## src/rtl/match_pkg.sv

```systemverilog
// Shared types and constants for the match sequencer and its result FIFO.
package match_pkg;

   localparam int unsigned WORD_W = 32;
   localparam int unsigned BMR_W  = 1536;
   localparam int unsigned WORDS  = BMR_W / WORD_W;
   localparam int unsigned WIDX_W = $clog2(WORDS);

   localparam logic [31:0] TIMEOUT_WORD = 32'hFFFF_0000;

   typedef enum logic [2:0] {
      IDLE,
      FETCH,
      START,
      WAIT,
      PUSH,
      DONE
   } state_t;

   typedef struct packed {
      logic [15:0] note;
      logic [15:0] length;
   } result_t;

endpackage

```

## src/rtl/match_result_fifo.sv

```systemverilog
// Small synchronous result FIFO; caller guarantees push only when space (or a same-cycle pop) exists.
module match_result_fifo #(
   parameter int unsigned DEPTH = 4,
   parameter int unsigned W     = 32
) (
   input  logic         clk,
   input  logic         rst,
   input  logic         push,
   input  logic [W-1:0] din,
   input  logic         pop,
   output logic [W-1:0] dout,
   output logic         full_c,
   output logic         empty_c
);
   localparam int unsigned AW = $clog2(DEPTH);
   localparam int unsigned PW = AW + 1;

   logic [W-1:0]  mem [DEPTH];
   logic [PW-1:0] wptr;
   logic [PW-1:0] rptr;

   // Extra pointer bit distinguishes full from empty when the indices match.
   assign empty_c = (wptr == rptr);
   assign full_c  = (wptr[AW] != rptr[AW]) && (wptr[AW-1:0] == rptr[AW-1:0]);
   assign dout    = mem[rptr[AW-1:0]];

   always_ff @(posedge clk or posedge rst) begin
      if (rst) begin
         wptr <= '0;
         rptr <= '0;
         mem  <= '{default: '0};
      end else begin
         if (push) begin
            mem[wptr[AW-1:0]] <= din;
            wptr              <= wptr + PW'(1);
         end
         if (pop) begin
            rptr <= rptr + PW'(1);
         end
      end
   end

endmodule

```

## src/rtl/match_sequencer.sv

```systemverilog
// Walks a run of bitmap regions: fetch 48 words, kick the accelerator, queue its result for the host.
module match_sequencer
   import match_pkg::*;
#(
   parameter int unsigned STRIDE     = 192,
   parameter int unsigned FIFO_DEPTH = 4,
   parameter int unsigned TIMEOUT    = 4096
) (
   input  logic              clk,
   input  logic              rst,
   input  logic              cmd_valid,
   output logic              cmd_ready,
   input  logic [31:0]       cmd_base,
   input  logic [7:0]        cmd_count,
   output logic              mem_rd,
   output logic [31:0]       mem_addr,
   input  logic              mem_rvalid,
   input  logic [WORD_W-1:0] mem_rdata,
   output logic [BMR_W-1:0]  acc_bmr,
   output logic              acc_start,
   input  logic              acc_finish,
   input  logic [15:0]       acc_note,
   input  logic [15:0]       acc_length,
   output logic              res_valid,
   input  logic              res_ready,
   output logic [31:0]       res_data,
   output logic              busy,
   output logic              done,
   output logic              err
);
   localparam int unsigned TW = $clog2(TIMEOUT);

   state_t            state;
   state_t            state_n;
   logic [31:0]       rbase;
   logic [7:0]        count_q;
   logic [7:0]        r;
   logic [WIDX_W-1:0] w;
   logic [WIDX_W-1:0] widx_c;
   logic              pending;
   logic              fin_q;
   logic [TW-1:0]     tcnt;
   result_t           cap;

   logic accept_c, word_c, last_c, issue_c, edge_c, tout_c;
   logic pop_c, push_c, full_c, empty_c;

   assign accept_c = cmd_valid && (state == IDLE);
   assign word_c   = (state == FETCH) && pending && mem_rvalid;
   assign last_c   = (w == WIDX_W'(WORDS - 1));
   // Next read goes out in the same cycle the previous data lands, keeping one read in flight.
   assign issue_c  = (state == FETCH) && (!pending || (word_c && !last_c));
   assign widx_c   = word_c ? (w + WIDX_W'(1)) : w;
   assign edge_c   = acc_finish && !fin_q;
   assign tout_c   = (state == WAIT) && !edge_c && (tcnt == TW'(TIMEOUT - 1));
   assign pop_c    = res_ready && !empty_c;
   assign push_c   = (state == PUSH) && (!full_c || pop_c);
   assign res_valid = !empty_c;

   always_ff @(posedge clk or posedge rst) begin
      if (rst) state <= IDLE;
      else     state <= state_n;
   end

   always_comb begin
      state_n = state;
      case (state)
         IDLE:    if (accept_c) state_n = (cmd_count == 8'd0) ? DONE : FETCH;
         FETCH:   if (word_c && last_c) state_n = START;
         START:   state_n = WAIT;
         WAIT:    if (edge_c || tout_c) state_n = PUSH;
         PUSH:    if (push_c) state_n = (8'(r + 8'd1) == count_q) ? DONE : FETCH;
         DONE:    state_n = IDLE;
         default: state_n = IDLE;
      endcase
   end

   // Datapath and registered status outputs.
   always_ff @(posedge clk or posedge rst) begin
      if (rst) begin
         cmd_ready <= 1'b1;
         busy      <= 1'b0;
         acc_start <= 1'b0;
         done      <= 1'b0;
         err       <= 1'b0;
         mem_rd    <= 1'b0;
         mem_addr  <= '0;
         acc_bmr   <= '0;
         rbase     <= '0;
         count_q   <= '0;
         r         <= '0;
         w         <= '0;
         pending   <= 1'b0;
         fin_q     <= 1'b0;
         tcnt      <= '0;
         cap       <= '0;
      end else begin
         cmd_ready <= (state_n == IDLE);
         busy      <= (state_n != IDLE);
         acc_start <= (state_n == START);
         done      <= (state == DONE);
         mem_rd    <= issue_c;
         fin_q     <= acc_finish;
         if (accept_c) begin
            rbase   <= cmd_base;
            count_q <= cmd_count;
            r       <= '0;
            w       <= '0;
            err     <= 1'b0;
         end
         if (word_c) begin
            acc_bmr[(WORDS - 1 - 32'(w)) * WORD_W +: WORD_W] <= mem_rdata;
            w       <= w + WIDX_W'(1);
            pending <= 1'b0;
         end
         if (issue_c) begin
            mem_addr <= rbase + 32'({widx_c, 2'b00});
            pending  <= 1'b1;
         end
         if (state == START) begin
            tcnt <= '0;
         end else if ((state == WAIT) && !edge_c && !tout_c) begin
            tcnt <= tcnt + TW'(1);
         end
         if ((state == WAIT) && edge_c) begin
            cap <= result_t'({acc_note, acc_length});
         end
         if (tout_c) begin
            err <= 1'b1;
            cap <= result_t'(TIMEOUT_WORD);
         end
         if (push_c) begin
            r     <= 8'(r + 8'd1);
            w     <= '0;
            rbase <= rbase + 32'(STRIDE);
         end
      end
   end

   match_result_fifo #(
      .DEPTH (FIFO_DEPTH),
      .W     (32)
   ) u_fifo (
      .clk     (clk),
      .rst     (rst),
      .push    (push_c),
      .din     (cap),
      .pop     (pop_c),
      .dout    (res_data),
      .full_c  (full_c),
      .empty_c (empty_c)
   );

endmodule

```

## config.mk

```make
export PLATFORM = asap7
export DESIGN_NAME = match_sequencer
export DESIGN_NICKNAME = d
export VERILOG_FILES = /design/src/rtl/match_pkg.sv /design/src/rtl/match_result_fifo.sv /design/src/rtl/match_sequencer.sv
export SDC_FILE = /design/constraint.sdc
export NUM_CORES = 2
export LEC_CHECK = 0
export BUFFER_PORTS_ARGS = -buffer_cell BUFx2_ASAP7_75t_R
export CORE_AREA = 2 2 56.9 57.1
export CORNER = TC
export DETAILED_ROUTE_END_ITERATION = 6
export DIE_AREA = 0 0 58.9 59.1
export MAX_ROUTING_LAYER = M5
export PLACE_DENSITY_LB_ADDON = 0.3
export RECOVER_POWER = 50
export SYNTH_ARGS = -nofsm -noshare
export SYNTH_HDL_FRONTEND = slang
export SYNTH_SLANG_ARGS = --single-unit
```

## constraint.sdc

```tcl
# times in ps, capacitances in fF
create_clock -name clk -period 20670 [get_ports clk]
set_input_delay 4134 -clock clk [delete_from_list [all_inputs] [get_ports clk]]
set_output_delay 4134 -clock clk [all_outputs]
set_load 1 [all_outputs]
```

* Word-level counts from Yosys, hierarchy flattened *
Index checks and enable logic that the tools add are counted.

word-level totals
  bits in registers = 1811
  output and inout bits = 1607
  bits of input ports = 110
  logic and storage cells = 117

operators by class
  bitwise operators = 2
  $add $sub $neg = 9
  reductions and logical operators = 35
  shift operators = 2
  order comparisons = 3
  mux-type cells = 30
  eq/ne operators = 12

operators with widths
  operator                      number
  $bwmux W1536                  1
  $shift A32 B34 Y1536 const A  1
  $shiftx A32 B34 Y1536         1
  $mux W32                      7
  $bwmux W128                   1
  $bmux W32 S2                  1
  $demux W32 S2                 1
  $neg A32 Y34                  1
  $add A32 B8 Y32               1
  $add A32 B8 Y32 const B       1
  $mux W12                      2
  $mux W6                       4
  $mux W3                       6
  $mux W8                       2
  $logic_and A1 B1 Y1           15
  $pmux W3 S5                   1
  $add A12 B1 Y12 const B       1
  $eq A12 B12 Y1 const B        1
  $reduce_bool A2 Y1            5
  $eq A3 B2 Y1 const B          3
  $add A8 B1 Y8 const B         1
  $eq A8 B8 Y1                  1
  $logic_not A8 Y1              1
  $logic_not A1 Y1              7
  other kinds (16)              27

* Longest topological paths before layout *
  depth in word-level cells = 9
  gate-level depth with buffers = 13
  mapped depth without buffers = 11

* By module *
Synthesis repeated with hierarchy kept, for this count alone.

second synthesis, totals
  cells, all modules = 8476
  area total of the unflattened synthesis = 1202.996 µm²

by module, submodules not included
  module             times used  seq. area each (µm²)  cells an instance  area an instance (µm²)
  match_sequencer    1           635.717               7733               1095.979
  match_result_fifo  1           50.797                743                107.017

* Worst setup path before layout *
No wires, ideal clock.

  path kind = input to register
  start = input mem_rvalid
  end = register mem_addr[8]
  slack = 16192.0 ps
  data arrival time = 4469.6 ps
  stages = 11
  required time = 20661.6 ps
  library setup time = 8.4 ps
  buffers on the path = 1
  path through = AND5x2 -> BUFx3 -> NAND2x1 -> AND3x1 -> FAx1 -> NOR2x1 -> OAI21x1 -> AND4x1 -> OA31x2 -> XNOR2x2 -> OA21x2

on the way
  longest elaborated chain between the ends = 4
  elaborated cells between the ends (all ways) = 6
  classes of those cells = add/sub: 1; mux: 1; reduce/logical: 4

RTL lines
  item                                                                     RTL line                text
  from (decl)                                                              match_sequencer.sv:17   input logic mem_rvalid,
  $logic_and A1 B1 Y1 (*)                                                  match_sequencer.sv:49   assign word_c = (state == FETCH) && pending && mem_rvalid;
  parallel branches: the longest is 3 deep, another holds $add A32 B8 Y32  --
  to (signal assigned)                                                     match_sequencer.sv:117  mem_addr <= rbase + 32'({widx_c, 2'b00});
  to (decl)                                                                match_sequencer.sv:16   output logic [31:0] mem_addr,

Mark *: on every way between the ends.
A chain may end at the register's enable or synchronous reset.

==> results_dict.tcl <==
set metrics [dict create \
    setup_viol 0 \
    required_ps 20805 \
    vias_per_cell 7.69 \
    rr_worst_depth 9 \
    crit_type "in2async" \
    die_w_microns 58.9 \
    clk_pin_slew_ps 15 \
    grt_pass1_wl_microns 62200 \
    fmax_mhz 197 \
    syn-mean-instance-area_sq_um 0.143 \
    grt-ovfl-total 0 \
    p_leak_nw 1060 \
    setup_ws_ps 15594 \
    cts-root-buf "BUFx16f" \
    worstHoldStart "tcnt[11]$_DFFE_PP0P_" \
    io_pins 1717 \
    cts_max_level 3 \
    worstReg2RegEnd "mem_addr[17]$_DFFE_PP0P_" \
    timing.final.crit_share 0.246 \
    coreArea_sq_um 3000 \
    crit_fanout 89 \
    slew_headroom -0.536 \
    finalNonFillerCells 12100 \
    yosysWarnings 1 \
    firstDrtPassIters 5 \
    final_hold_viol_count 0 \
    cts_sinks 1811 \
    num-nets-final 11500 \
    routedWlPerCell_microns 3.85 \
    drc 0 \
    final_layout_size_suffix_gt1_frac 0.217 \
    reg2reg_from "w[1]$_DFFE_PP0P_" \
    n_antenna_cell 0 \
    cts_tree "built" \
    cap_violations 1 \
    port_buffers 1716 \
    hold_path_depth 1 \
    synth-seq-area-share 0.578 \
    clk_path_buf_depth 4 \
    post-place-ws_ps 15956 \
    synthCells 8275 \
    ir_drop_mv 0.142 \
    synthArstFlopShare 1.00 \
    totalWireLength_microns 46700 \
    ff_latch_area_sq_um 687 \
    std_cell_rows 203 \
    grt_usage 0.201 \
    setup_tns_ps 0 \
    synth_cell_type_count 41 \
    grt_max_degree 169 \
    fill_cells 15200 \
    worst_pin_slew_ps 492 \
    die_h_microns 59.1 \
    synth_area_sq_um 1190 \
    postCtsSetupBuffers 0 \
    clkLatencyLatePin_ps 122 \
    ys.flop_type "DFFASRHQNx1" \
    placed_cells 11900 \
    fin_util 0.477 \
    crit_arrival_ps 5211 \
    grt_setup_unrepaired "false" \
    cts_buffers 105 \
    grt_pass1_vias 77000 \
    cp-start-kind "input pin" \
    hold_end "tcnt[11]$_DFFE_PP0P_" \
    multi_input_area_sq_um 380 \
    period_minus_slack_ps 5076 \
    mostFrequentLayoutCells "DFFASRHQNx1, TIEHIx1, BUFx2" \
    gp_congestion 0.676 \
    drtIter0Drc 2724 \
    violations "max-capacitance violations, max-slew violations" \
    yosys_register_bits 1811 \
    fin_skew_ps 14.9 \
    slew_violations 1516 \
    cp-end-kind "asynchronous set/reset pin" \
    powerDensity_nw_per_um2 311 \
    cts_resized 0 \
    die_area_sq_um 3480 \
    cts-hold-fix-buffers 0 \
    worstHoldPathType "reg2reg" \
    r2r_slack_ps 19907 \
    status "finished, violations left" \
    hold_slack_ps 57.3 \
    hpwlAfterDp_microns 33900 \
    start_util 0.395 \
    vias 93300 \
    area_growth_pct 20.7 \
    ant_nets 0 \
]
==> sequential cells by signal, indices dropped and copies added (netlist names) <==
| signal | cells |
|---|---|
| u_fifo.mem | 128 |
| rbase | 32 |
| err | 1 |
| mem_rd | 1 |
| tcnt | 12 |
| acc_start | 1 |
| cmd_ready | 1 |
| busy | 1 |
| r | 8 |
| state | 3 |
| done | 1 |
| cap | 32 |
| w | 6 |
| pending | 1 |
| u_fifo.rptr | 3 |
| mem_addr | 32 |
| u_fifo.wptr | 3 |
| fin_q | 1 |
| acc_bmr | 1536 |
| count_q | 8 |
==> power breakdown <==
part | leakage, nW | switching, mW | internal [mW] | total (mW)
combinational | 630 | 0.0886 | 0.0803 | 0.170
clock | 89.6 | 0.0394 | 0.0582 | 0.0976
sequential | 345 | 0.0275 | 0.150 | 0.178
==> through the flow <==
stage          cell area [sq um]  power [mW]
2_1_floorplan               1270       0.292
3_5_place_dp                1380       0.349
4_1_cts                     1430       0.445
6_report                    1430       0.445
5_1_grt                     1430       0.457
3_3_place_gp                1380       0.348
==> how the worst max path moves through the flow <==
stage                               start                        end  slack (ps)
2_1_floorplan                         rst        cmd_ready$_DFF_PP1_        9683
3_3_place_gp                   mem_rvalid  acc_bmr[1133]$_DFFE_PP0P_       15962
3_5_place_dp                   mem_rvalid  acc_bmr[1132]$_DFFE_PP0P_       15956
4_1_cts        u_fifo.rptr[1]$_DFFE_PP0P_               res_data[21]       16030
5_1_grt                               rst  acc_bmr[1044]$_DFFE_PP0P_       15558
6_report                              rst  acc_bmr[1303]$_DFFE_PP0P_       15594
==> cells in the mapped netlist, types with 2 or more instances <==
cell type,count,area share
AOI221x1,6,0.0010
OR2x2,44,0.0032
XOR2x2,9,0.0012
OA21x2,188,0.016
AOI211x1,8,0.0012
AND3x1,204,0.015
BUFx6f,2,0.00025
OR3x1,64,0.0047
AO21x1,1582,0.12
OA211x2,46,0.0045
NAND2x1,209,0.015
AO31x2,8,0.0016
AO22x1,73,0.0081
AO221x1,8,0.00098
BUFx2,560,0.034
AND5x1,4,0.00039
OA222x2,2,0.00029
NOR3x1,4,0.00054
OAI22x1,4,0.00049
OR4x1,25,0.0021
INVx1,1706,0.063
NOR2x1,1373,0.10
AO32x1,16,0.0016
XNOR2x2,27,0.0036
OAI21x1,59,0.0058
AND4x1,22,0.0019
OA22x2,2,0.00025
DFFASRHQNx1,1811,0.58
BUFx3,53,0.0039
NAND3x1,2,0.00027
OR5x1,11,0.0011
AND2x2,128,0.0094
AOI21x1,7,0.00069
==> worst max-delay path, stage by stage <==
cell   delay, ps
BUFx2         15
INVx1        139
BUFx2        204
BUFx2        178
BUFx2        194
BUFx3        137
==> cells by family (layout without fill, tap and decap cells) <==
logic type,after synthesis,count (layout),share of synthesized area
xor gates and xnor gates,36,36,0.00486
AOI/OAI and AO/OA,2010,2010,0.159
adders and majority gates,1,1,0.000172
and+or+nand+nor,2094,2094,0.156
buffers and inverters,2322,3750,0.101
DFF,1811,1811,0.578
other,1,1811,0.0000368
==> layout make-up <==
cell class	instances	share of cell area
Clock inverter	35	0.00312
Multi-Input combinational cell	4141	0.265
Timing Repair Buffer	1854	0.0960
Inverter	1706	0.0521
Tap cell	611	0.0124
Sequential cell	1811	0.479
Tie cell	1811	0.0553
Clock buffer	155	0.0371
==> metal layers <==
metal  global-route usage  up-vias  routed length [microns]  share of wire
M1                      -    29700                        -              -
M2                  0.348    53000                    14900           0.32
M3                  0.301     9398                    21500           0.46
M4                 0.0849     1179                     8830           0.19
M5                 0.0249        0                     1470          0.031
M6                      -        0                        0              0
M7                      -        -                        0              0
(Power assumes the default switching activity.)
